[config.mk]
export PLATFORM = ihp-sg13g2
export DESIGN_NAME = store_buffer
export DESIGN_NICKNAME = d
export VERILOG_FILES = /design/src/rtl/store_buffer_pkg.sv /design/src/rtl/store_buffer_fifo.sv /design/src/rtl/store_buffer.sv
export SDC_FILE = /design/constraint.sdc
export NUM_CORES = 1
export LEC_CHECK = 0
export ABC_AREA = 1
export BUFFER_PORTS_ARGS = -buffer_cell sg13g2_buf_1
export CORE_UTILIZATION = 40
export CTS_BUF_LIST = sg13g2_buf_16
export DETAILED_ROUTE_END_ITERATION = 7
export GPL_TIMING_DRIVEN = 1
export HOLD_SLACK_MARGIN = 0.03
export PLACE_DENSITY = 0.61
export SYNTH_ARGS = -nofsm -noshare
export SYNTH_HDL_FRONTEND = slang
export SYNTH_SLANG_ARGS = --single-unit
[constraint.sdc]
create_clock -name clk -period 1.8 [get_ports clk]
set_input_delay 0.36 -clock clk [delete_from_list [all_inputs] [get_ports clk]]
set_output_delay 0.36 -clock clk [all_outputs]
set_load 0.005 [all_outputs]
[src/rtl/store_buffer_pkg.sv]
// Shared definitions for the store buffer: store-type encodings (shared with data memory)
// and the layout of one buffered store.
package store_buffer_pkg;

    localparam logic [4:0] SAVE_SB = 5'd1;
    localparam logic [4:0] SAVE_SH = 5'd2;
    localparam logic [4:0] SAVE_SW = 5'd3;

    // Clears the byte-offset bits, so stores and loads are matched by 32-bit word.
    localparam logic [31:0] WORD_MASK = 32'hFFFF_FFFC;

    typedef struct packed {
        logic [31:0] addr;
        logic [31:0] data;
        logic [4:0]  ctrl;
        logic [31:0] pc;
    } sb_entry_t;

    function automatic logic is_store_ctrl(input logic [4:0] ctrl);
        return (ctrl == SAVE_SB) || (ctrl == SAVE_SH) || (ctrl == SAVE_SW);
    endfunction

    function automatic logic same_word(input logic [31:0] a, input logic [31:0] b);
        return ((a ^ b) & WORD_MASK) == 32'd0;
    endfunction

endpackage

[src/rtl/store_buffer_fifo.sv]
// Circular entry array with read/write pointers, occupancy count and per-slot valid bits.
// Pushes are ignored when full and pops are ignored when empty.
module store_buffer_fifo
    import store_buffer_pkg::*;
#(
    parameter int DEPTH = 4,
    parameter int PTR_W = 2
) (
    input  logic                  clk,
    input  logic                  reset,
    input  logic                  i_push,
    input  sb_entry_t             i_entry,
    input  logic                  i_pop,
    output logic                  o_full,
    output logic                  o_empty,
    output logic [PTR_W:0]        o_count,
    output sb_entry_t             o_head,
    output sb_entry_t [DEPTH-1:0] o_entries,
    output logic [DEPTH-1:0]      o_valid
);

    sb_entry_t [DEPTH-1:0] r_mem;
    logic [DEPTH-1:0]      r_valid;
    logic [PTR_W-1:0]      r_wr_ptr;
    logic [PTR_W-1:0]      r_rd_ptr;
    logic [PTR_W:0]        r_count;

    logic w_do_push;
    logic w_do_pop;

    assign o_full    = (r_count == (PTR_W+1)'(DEPTH));
    assign o_empty   = (r_count == '0);
    assign w_do_push = i_push && !o_full;
    assign w_do_pop  = i_pop && !o_empty;

    // A gated push never targets the slot being popped: an empty buffer cannot pop.
    always_ff @(posedge clk or negedge reset) begin
        if (!reset) begin
            r_mem    <= '0;
            r_valid  <= '0;
            r_wr_ptr <= '0;
            r_rd_ptr <= '0;
        end else begin
            if (w_do_push) begin
                r_mem[r_wr_ptr]   <= i_entry;
                r_valid[r_wr_ptr] <= 1'b1;
                r_wr_ptr          <= r_wr_ptr + PTR_W'(1);
            end
            if (w_do_pop) begin
                r_valid[r_rd_ptr] <= 1'b0;
                r_rd_ptr          <= r_rd_ptr + PTR_W'(1);
            end
        end
    end

    always_ff @(posedge clk or negedge reset) begin
        if (!reset) begin
            r_count <= '0;
        end else begin
            case ({w_do_push, w_do_pop})
                2'b10:   r_count <= r_count + (PTR_W+1)'(1);
                2'b01:   r_count <= r_count - (PTR_W+1)'(1);
                default: r_count <= r_count;
            endcase
        end
    end

    assign o_count   = r_count;
    assign o_head    = r_mem[r_rd_ptr];
    assign o_entries = r_mem;
    assign o_valid   = r_valid;

endmodule

[src/rtl/store_buffer.sv]
// In-order store buffer between the MEM-stage store path and the data-memory write port.
// Drains one store per cycle when no load needs the port, and flags loads that hit a buffered word.
module store_buffer
    import store_buffer_pkg::*;
#(
    parameter int DEPTH = 4,
    parameter int PTR_W = 2
) (
    input  logic             clk,
    input  logic             reset,
    input  logic             st_valid,
    input  logic [31:0]      st_addr,
    input  logic [31:0]      st_data,
    input  logic [4:0]       st_ctrl,
    input  logic [31:0]      st_pc,
    output logic             st_ready,
    input  logic             ld_valid,
    input  logic [31:0]      ld_addr,
    output logic             ld_conflict,
    output logic             dm_wEn,
    output logic [31:0]      dm_addr,
    output logic [31:0]      dm_dIn,
    output logic [4:0]       dm_saveCtrl,
    output logic [31:0]      dm_pc,
    output logic [PTR_W:0]   count
);

    sb_entry_t             w_new_entry;
    sb_entry_t             w_head;
    sb_entry_t [DEPTH-1:0] w_entries;
    logic [DEPTH-1:0]      w_valid;
    logic                  w_full;
    logic                  w_empty;
    logic                  w_push;
    logic                  w_drain;
    logic                  w_hit;

    assign w_new_entry = '{addr: st_addr, data: st_data, ctrl: st_ctrl, pc: st_pc};
    assign st_ready    = !w_full;
    assign w_push      = st_valid && st_ready && is_store_ctrl(st_ctrl);

    store_buffer_fifo #(
        .DEPTH (DEPTH),
        .PTR_W (PTR_W)
    ) u_fifo (
        .clk       (clk),
        .reset     (reset),
        .i_push    (w_push),
        .i_entry   (w_new_entry),
        .i_pop     (w_drain),
        .o_full    (w_full),
        .o_empty   (w_empty),
        .o_count   (count),
        .o_head    (w_head),
        .o_entries (w_entries),
        .o_valid   (w_valid)
    );

    always_comb begin
        w_hit = 1'b0;
        for (int i = 0; i < DEPTH; i++) begin
            if (w_valid[i] && same_word(w_entries[i].addr, ld_addr)) begin
                w_hit = 1'b1;
            end
        end
    end

    assign ld_conflict = ld_valid && w_hit;

    // A conflicting load is stalled waiting on this drain, so it must not block it.
    assign w_drain = !w_empty && (!ld_valid || ld_conflict);

    always_comb begin
        dm_wEn      = 1'b0;
        dm_addr     = '0;
        dm_dIn      = '0;
        dm_saveCtrl = '0;
        dm_pc       = '0;
        if (w_drain) begin
            dm_wEn      = 1'b1;
            dm_addr     = w_head.addr;
            dm_dIn      = w_head.data;
            dm_saveCtrl = w_head.ctrl;
            dm_pc       = w_head.pc;
        end
    end

endmodule

==> results.cfg, run 1 <==
[yosys]
synth.area.top_cells = dfrbpq_1 (51%), nand2_1 (7.0%), a22oi_1 (5.6%)
yosysMostFrequentCell = dfrbpq_1
synth_top_area_share = 0.508
synth_area_per_cell_um2 = 16.2
synth_area_um2 = 40000
synth_flop_cell = dfrbpq_1
ys_seq_area_frac = 0.508
synth_commonest_cells = dfrbpq_1 (415), nand2_1 (384), o21ai_1 (242), nor2_1 (220), a22oi_1 (206)
yosysUniqueCellTypes = 35
syn_nets = 2605
ys_seq_elements = 415
synth_area_leader_cell = dfrbpq_1
syn_inst = 2468
ys_warn_count = 1

[route]
drc_errors = 0
vias = 20800
post_drt_wl_per_cell_um = 32.3
first_pass_iters = 5
route.detailed.vias_per_inst = 6.27
detail-route-antenna-nets = 0
drt_iter0_drc = 1334
drt_wl_total_mm = 107

[clocking]
cts-buffers-inserted = 61
htree_levels = 3
clock_path_buffers = 3
clk_pin_slew_ps = 20
root_buffer = buf_16
insertion_delay_ps = 300
postCtsHoldBufs = 0
cts.sinks = 415
cts_tree = done

[critical_path]
arrival_ps = 1910
startpoint_type = input pin
reg2reg_depth = 19
startpoint = ld_addr[14]
reg2reg_to = u_fifo.o_count[0]$_DFFE_PN0P_
critPathKind = input pin to primary output
cp-endpoint = dm_addr[12]
r2r_setup_slack_ps = 50
rr_startpoint = u_fifo.o_entries[189]$_DFFE_PN0P_
endpoint_kind = primary output
critical_path_required_ps = 1440
cp_max_fo = 8

[sta]
drv_fanout = 0
worst_pin_slew_ps = 272
rsz0062_at_grt = true
fin_setup_tns_ps = -42280
worst_slack_ps = -467
finalMaxSlewViolations = 0
fin_crit_sh = 1.26
whs_ps = 238
setup_viol = 103
skew_ps = 16.8
period_minus_slack_ps = 2270
fmax_mhz = 441
slew_headroom = 0.892
finalHoldViolCount = 0

[global_route]
grt-ovfl-total = 0
grt_pass1_wl_mm = 157
grt_max_degree = 9
grt_use_total = 0.111
grt_pass1_vias = 21100
antenna_found_initial = 0

[cells_and_area]
multi_input_area_um2 = 15700
instances_no_fill = 3315
drive_above_1_share = 0.206
final_nets = 3449
num-fill-cells = 5752
finalInstanceArea_um2 = 49400
seqCellArea_um2 = 20400
syn_to_final_growth_pct = 23.4
antenna_cells = 0

[floorplan]
die_w_um = 351
tap_cells = 0
design.portCount = 244
initial_core_util = 0.404
row_count = 83
coreArea_um2 = 99100
die_h_um = 351
dieArea_um2 = 123000

[run_status]
status = finished with violations
violations = negative setup slack

[placement]
gp_congestion = 0.646
port_buffers = 241
detailed_place.area_um2 = 45400
placed_cells = 3224
hpwl_mm = 86.4

[hold_path]
hp-class = input pin to register

[power]
power.density_nw_per_um2 = 767
p_leak_nw = 3430
peakVddDrop_uv = 17900

[run]
drv_cap = 0
[routing by layer]
metal | routed length (µm) | GRT usage | up-vias
Metal5 | 368 | 0.000418 | -
Metal4 | 4460 | 0.00321 | 30
Metal1 | - | - | 10300
Metal2 | 50000 | 0.246 | 9800
Metal3 | 52100 | 0.196 | 689
[layout by cell type (no fill, tap or decap), types with 36 or more instances in the layout]
cell,netlist,layout
buf_1,42,699
dfrbpq_1,415,397
nand2_1,384,364
o21ai_1,242,242
nor2_1,220,213
a22oi_1,206,206
buf_2,67,175
a21oi_1,190,171
inv_1,166,163
nand2_2,92,112
a21oi_2,80,99
buf_16,14,75
buf_8,35,62
nor2_2,50,57
nand4_1,36,36
[logic make-up after synthesis]
group / share of synthesized area
compound gates: 0.183
buf+inv: 0.107
flops: 0.508
simple gates: 0.186
xor+xnor: 0.0163
[power by group]
| group | switching [mW] | internal, mW | total [mW] |
|---|---|---|---|
| Combinational | 6.13 | 4.59 | 10.7 |
| Sequential | 1.54 | 17.5 | 19.1 |
| Clock | 2.83 | 5.25 | 8.08 |
[stage by stage]
| step | setup slack, ps | utilization | power, mW |
|---|---|---|---|
| finish | -467 | 0.498 | 37.9 |
| detailed placement | -514 | 0.458 | 29.1 |
| floorplan | 128 | - | 24.2 |
| CTS | -444 | 0.491 | 37.3 |
| global placement | -495 | 0.458 | 28.8 |
| global route | -612 | 0.498 | 39.5 |
[repair_timing]
item | in CTS | in global routing
resized for setup | 73 | 141
setup buffers | 10 | 17
endpoints found under the setup margin | 103 | 107
pin swaps | 8 | 17
cloned | 0 | 0
[final cells by class]
type | count | share of cell area
flip-flops and latches | 415 | 0.412
multi-input cells | 1658 | 0.318
repair buffers | 973 | 0.182
clock buffers | 65 | 0.0597
inverters | 203 | 0.0288
clock inverters | 1 | 0.000110
[worst max-delay path: stages]
cell and delay (ps):
buf_1 150, xnor2_1 200, nand3_1 190, nor2_2 110
nand2_2 60, nor2_2 60, nor2_2 30, nand3_1 50
buf_4 110, nand2_2 90, buf_8 110, buf_16 80
buf_8 90, a21oi_2 90, buf_1 110
[flip-flops by register name, summed over array words and instances (netlist names)]
register          flops
u_fifo.o_entries    404
u_fifo.o_valid        4
u_fifo.o_count        3
u_fifo.r_rd_ptr       2
u_fifo.r_wr_ptr       2
[how the worst min path moves through the flow]
| stage | from | end | slack (ps) | cells after the start |
|---|---|---|---|---|
| global placement | u_fifo.o_entries[35]$_DFFE_PN0P_ | u_fifo.o_entries[35]$_DFFE_PN0P_ | 270 | 1 |
| detailed placement | u_fifo.o_entries[34]$_DFFE_PN0P_ | u_fifo.o_entries[34]$_DFFE_PN0P_ | 270 | 1 |
| global route | st_addr[20] | u_fifo.o_entries[291]$_DFFE_PN0P_ | 200 | 3 |
| CTS | st_addr[9] | u_fifo.o_entries[280]$_DFFE_PN0P_ | 190 | 3 |
| finish | st_addr[9] | u_fifo.o_entries[280]$_DFFE_PN0P_ | 240 | 3 |
| floorplan | u_fifo.o_entries[339]$_DFFE_PN0P_ | u_fifo.o_entries[339]$_DFFE_PN0P_ | 260 | 1 |
Power figures use the tool's default switching activity.
==> run 2, diff against run 1 <==
--- a/config.mk
+++ b/config.mk
@@ -7,12 +7,13 @@
 export LEC_CHECK = 0
 export ABC_AREA = 1
 export BUFFER_PORTS_ARGS = -buffer_cell sg13g2_buf_1
-export CORE_UTILIZATION = 40
+export CORE_UTILIZATION = 54
 export CTS_BUF_LIST = sg13g2_buf_16
 export DETAILED_ROUTE_END_ITERATION = 7
 export GPL_TIMING_DRIVEN = 1
 export HOLD_SLACK_MARGIN = 0.03
-export PLACE_DENSITY = 0.61
+export PLACE_DENSITY = 0.81
+export SETUP_SLACK_MARGIN = 0.02
 export SYNTH_ARGS = -nofsm -noshare
 export SYNTH_HDL_FRONTEND = slang
 export SYNTH_SLANG_ARGS = --single-unit
==> constraint.sdc (replaced) <==
create_clock -name clk -period 2.05 [get_ports clk]
set_input_delay 0.41 -clock clk [delete_from_list [all_inputs] [get_ports clk]]
set_output_delay 0.41 -clock clk [all_outputs]
set_load 0.005 [all_outputs]
==> run 2 against run 1 <==
The flow still finishes with violations (negative setup slack). Sequential power is 11% lower. Die area fell by 24%. Routed wire length shrank 6.3%. Utilization increased by 15 points. Sequential share of layout area up 1.8 points. Critical path type unchanged. Register-to-register slack better by 170 ps. Largest power group unchanged. Clock power is 13% lower. Highest routed layer unchanged.
==> results.cfg, run 2 (synthesis results as in run 1) <==
[run_status]
status = finished with violations
violations = negative setup slack

[clocking]
insertion_delay_ps = 290
cts-buffers-inserted = 61
htree_levels = 3
cts.sinks = 415
root_buffer = buf_16
cts_tree = done
clk_pin_slew_ps = 20
clock_path_buffers = 3
postCtsHoldBufs = 0

[sta]
period_minus_slack_ps = 2320
rsz0062_at_grt = true
setup_viol = 103
finalMaxSlewViolations = 0
drv_fanout = 0
worst_pin_slew_ps = 302
skew_ps = 9.17
fmax_mhz = 431
worst_slack_ps = -269
finalHoldViolCount = 0
slew_headroom = 0.880
fin_crit_sh = 1.13

[power]
power_frac_seq = 0.525
p_leak_nw = 1950
p_int_mw = 23.5
clkPwrFrac = 0.217
peakVddDrop_uv = 21600
power.density_nw_per_um2 = 685
p_sw_frac = 0.276
pwr-share-comb = 0.258
p_switching_mw = 8.95
fin_total_pwr_mw = 32.4

[floorplan]
row_count = 71
dieArea_um2 = 94400
coreArea_um2 = 72900
die_w_um = 307
design.portCount = 244
die_h_um = 307
tap_cells = 0
initial_core_util = 0.549

[critical_path]
worst_path_largest_cell_delay_ps = 220
endpoint_kind = primary output
reg2reg_depth = 19
crit_chain = buf_1, xor2_1, nor2_1, nand2_1, nor2_2, nand2_2, nor2_2, nor2_2, nand3_1, buf_4, nand2_2, buf_2, buf_16, buf_8, a21oi_2, buf_2
arrival_ps = 1910
r2r_setup_slack_ps = 220
cpMaxStageDelayCell = xor2_1
critPathKind = input pin to primary output
critical_path_required_ps = 1640
cp_max_fo = 8
crit_top_cell = nor2_2
startpoint_type = input pin

[route]
vias = 21200
drt_iter0_drc = 2004
route.detailed.vias_per_inst = 6.75
detail-route-antenna-nets = 0
drt_wl_total_mm = 100
drc_errors = 0
post_drt_wl_per_cell_um = 32.0
first_pass_iters = 5

[global_route]
grt_pass1_wl_mm = 151
grt_max_degree = 9
grt_use_total = 0.136
antenna_found_initial = 0
grt-ovfl-total = 0
grt_pass1_vias = 20400

[cells_and_area]
largest_register_ffs = 404
final_common_cell = buf_1
finalInstanceArea_um2 = 47400
final_nets = 3272
drive_above_1_share = 0.189
final_cell_mix = buf_1 (590), dfrbpq_1 (395), nand2_1 (373)
antenna_cells = 0
syn_to_final_growth_pct = 18.3

[run]
drv_cap = 0

[hold_path]
hp-class = register to register
hold_depth = 1

[placement]
gp_congestion = 0.593
detailed_place.area_um2 = 43500
hpwl_mm = 78.8
port_buffers = 241
[run 2: changes by cell type in the layout (fill, tap and decap cells not counted), sizes merged]
cell  change
buf     -177
[run 2: through the flow]
stage          setup TNS [ps]  std cells   util  hold slack, ps  worst slack [ps]
2_1_floorplan               0       2468      -             257               278
3_3_place_gp           -28490       3059  0.597             265              -328
3_5_place_dp           -30260       3059  0.597             268              -345
4_1_cts                -17660       3137  0.647             241              -211
5_1_grt                -31130       3138  0.649             249              -349
6_report               -22320       3138  0.649             275              -269
[run 2: critical path, delay by kind of cell]
| family | cells | cell delay, ps |
|---|---|---|
| buffers and inverters | 6 | 650 |
| AND/OR/NAND/NOR | 8 | 530 |
| XOR/XNOR | 1 | 220 |
| AO/OA/AOI/OAI | 1 | 90 |
[run 2: timing repair]
action,4_1_cts,5_1_grt
pin swaps,11,3
cloned,0,0
setup buffers,12,2
setup endpoints to repair,103,103
gates resized for setup,145,44
[run 2: area by class of cell]
type | instances | area (µm²)
inverter | 203 | 1420
multi-input combinational | 1658 | 15600
clock inverter | 1 | 5.44
clock buffer | 65 | 2950
sequential | 415 | 20400
timing repair buffer | 796 | 7030
fill | 3461 | 25600
[run 2: power groups by stage]
stage	clock network [mW]	registers, mW	logic (mW)
2_1_floorplan	0	16.4	4.91
3_3_place_gp	0	16.8	7.44
3_5_place_dp	0	17.0	7.73
4_1_cts	7.01	17.0	8.13
5_1_grt	7.30	17.2	9.12
6_report	7.02	17.0	8.37
[run 2: metal layers]
metal	global-route usage	routed length, µm
Metal2	0.344	48300
Metal4	0.0106	9410
Metal5	0	43
Metal3	0.203	42500
[run 2: path summary, 6_finish.rpt]
| check | end | start |
|---|---|---|
| setup / recovery | dm_saveCtrl[0] | ld_addr[9] |
| hold / removal | u_fifo.o_entries[36]$_DFFE_PN0P_ | u_fifo.o_entries[36]$_DFFE_PN0P_ |
| setup reg to reg | u_fifo.o_count[0]$_DFFE_PN0P_ | u_fifo.o_entries[181]$_DFFE_PN0P_ |
| hold reg to reg | u_fifo.o_entries[36]$_DFFE_PN0P_ | u_fifo.o_entries[36]$_DFFE_PN0P_ |
| max in group asynchronous | u_fifo.o_entries[222]$_DFFE_PN0P_ | reset |
| min in group asynchronous | u_fifo.o_entries[249]$_DFFE_PN0P_ | reset |
==> run 3, diff against run 2 <==
--- a/config.mk
+++ b/config.mk
@@ -5,14 +5,13 @@
 export SDC_FILE = /design/constraint.sdc
 export NUM_CORES = 1
 export LEC_CHECK = 0
-export ABC_AREA = 1
 export BUFFER_PORTS_ARGS = -buffer_cell sg13g2_buf_1
-export CORE_UTILIZATION = 54
+export CORE_UTILIZATION = 53
 export CTS_BUF_LIST = sg13g2_buf_16
 export DETAILED_ROUTE_END_ITERATION = 7
 export GPL_TIMING_DRIVEN = 1
 export HOLD_SLACK_MARGIN = 0.03
-export PLACE_DENSITY = 0.81
+export PLACE_DENSITY = 0.8
 export SETUP_SLACK_MARGIN = 0.02
 export SYNTH_ARGS = -nofsm -noshare
 export SYNTH_HDL_FRONTEND = slang
==> run 3 against run 2 <==
The run still ends with negative setup slack unresolved. Cell count down 42%. Via count down 41%. Count of clock-buffer cells in the layout unchanged. Area after synthesis down 6.1%. Worst setup slack worse by 45 ps. Utilization down 3.0 points. Global-route usage down 3.5 points. Sequential cell count unchanged. Critical path depth down 2. Cell area down 8.0%. Critical path type unchanged. Critical endpoint is now dm_dIn[26]. Largest cell class unchanged.
==> results.cfg, run 3 <==
[yosys]
synth.area.top_cells = dfrbpq_1 (54%), mux2_1 (19%), mux4_1 (10%)
yosysMostFrequentCell = dfrbpq_1
synth_area_leader_cell = dfrbpq_1
synth_commonest_cells = dfrbpq_1 (415), mux2_1 (394), xnor2_1 (125), and2_1 (114), mux4_1 (101)
syn_inst = 1355
ys_warn_count = 1
ys_seq_elements = 415
synth_flop_cell = dfrbpq_1
synth_area_um2 = 37600
ys_seq_area_frac = 0.541
synth_area_per_cell_um2 = 27.8
synth_top_area_share = 0.541
syn_nets = 1492
yosysUniqueCellTypes = 29

[cells_and_area]
finalInstanceArea_um2 = 43600
drive_above_1_share = 0.178
final_nets = 1967
largest_register_ffs = 404
final_cell_mix = dfrbpq_1 (408), mux2_1 (394), buf_1 (298)
antenna_cells = 0
syn_to_final_growth_pct = 15.8
instances_no_fill = 1833
num-fill-cells = 3145
final_core_util = 0.619
final_common_cell = dfrbpq_1

[sta]
finalHoldViolCount = 0
worst_slack_ps = -313
drv_fanout = 0
slew_headroom = 0.867
fin_crit_sh = 1.15
period_minus_slack_ps = 2360
whs_ps = 274
finalMaxSlewViolations = 0
rsz0062_at_grt = true
fmax_mhz = 423
skew_ps = 4.40
fin_setup_tns_ps = -26620
setup_viol = 102
worst_pin_slew_ps = 334

[global_route]
gr-usage-metal4 = 0.00173
grt_pass1_wl_mm = 107
antenna_found_initial = 0
grt_pass1_vias = 13900
grt_use_total = 0.101
grt-ovfl-total = 0
top_usage_layer = Metal2
metal2_usage = 0.253
grt_max_degree = 9
metal3_usage = 0.158

[placement]
hpwl_mm = 54.9
detailed_place.area_um2 = 39800
place_worst_setup_slack_ps = -376
gp_congestion = 0.522
port_buffers = 241
placed_cells = 1757

[floorplan]
initial_core_util = 0.534
die_h_um = 301
die_w_um = 301
tap_cells = 0
row_count = 70
design.portCount = 244
dieArea_um2 = 90800
coreArea_um2 = 70400

[hold_path]
hold_depth = 1
hp-class = register to register

[power]
fin_total_pwr_mw = 32.2
peakVddDrop_uv = 16900
p_leak_nw = 2060
power.density_nw_per_um2 = 740

[route]
drt_wl_total_mm = 72.6
vias = 12600
first_pass_iters = 4
drc_errors = 0
route.detailed.vias_per_inst = 6.86
detail-route-antenna-nets = 0
post_drt_wl_per_cell_um = 39.6
drt_iter0_drc = 547

[clocking]
root_buffer = buf_16
cts_tree = done
postCtsHoldBufs = 0
cts.sinks = 415
clk_pin_slew_ps = 20
insertion_delay_ps = 280
htree_levels = 3
clock_path_buffers = 3
cts-buffers-inserted = 61

[critical_path]
reg2reg_depth = 12
endpoint_kind = primary output
startpoint_type = input pin
cp_max_fo = 7
critPathKind = input pin to primary output
arrival_ps = 1950
critical_path_required_ps = 1640

[run_status]
status = finished with violations
violations = negative setup slack

[run]
drv_cap = 0
==> run 3: metal layers <==
metal	up-vias	wire (µm)
Metal5	-	0
Metal4	0	1500
Metal3	225	31200
Metal2	6072	39900
Metal1	6285	-
==> run 3: critical path, cell delays in order <==
cell and delay (ps):
buf_1 100, buf_2 110, buf_2 90, xnor2_1 90, nand4_1 150, nor4_2 180, a22oi_1 110, nand3_1 110
and2_2 160, buf_8 90, buf_16 80, buf_16 70, and2_2 120, buf_8 80
==> run 3: power breakdown <==
part           total, mW  internal (mW)  switching (mW)
combinational       8.37           5.44            2.93
clock               6.97           4.61            2.37
sequential          16.9           15.5            1.40
total               32.2           25.5            6.69
==> run 3: final timing paths <==
path	startpoint	end	slack, ps
worst min-delay path	u_fifo.o_entries[337]$_DFFE_PN0P_	u_fifo.o_entries[337]$_DFFE_PN0P_	270
worst max register to register	u_fifo.o_entries[172]$_DFFE_PN0P_	u_fifo.o_count[0]$_DFFE_PN0P_	310
min in group asynchronous	reset	u_fifo.o_entries[324]$_DFFE_PN0P_	670
worst max-delay path	ld_addr[6]	dm_dIn[26]	-310
max in group asynchronous	reset	u_fifo.o_entries[50]$_DFFE_PN0P_	840
worst min register to register	u_fifo.o_entries[337]$_DFFE_PN0P_	u_fifo.o_entries[337]$_DFFE_PN0P_	270
==> run 3: cell families after synthesis <==
kind of cell,share of synthesized area
xor+xnor,0.0486
mux,0.292
compound gates,0.00328
simple gates,0.0479
flops,0.541
buf+inv,0.0670
==> run 3: area by class of cell <==
type / count / area (µm²) / area share
clock inverter: 1 / 5.44 / 0.000125
sequential: 415 / 20300 / 0.467
timing repair buffer: 535 / 5480 / 0.126
clock buffer: 65 / 2950 / 0.0677
multi-input combinational: 813 / 14800 / 0.339
inverter: 4 / 21.8 / 0.000500
==> run 3: what timing repair did <==
action | 4_1_cts | 5_1_grt
pin swaps | 5 | 18
endpoints found under the hold margin | 0 | 0
setup endpoints to repair | 102 | 103
setup buffers | 7 | 4
gates resized for setup | 114 | 38
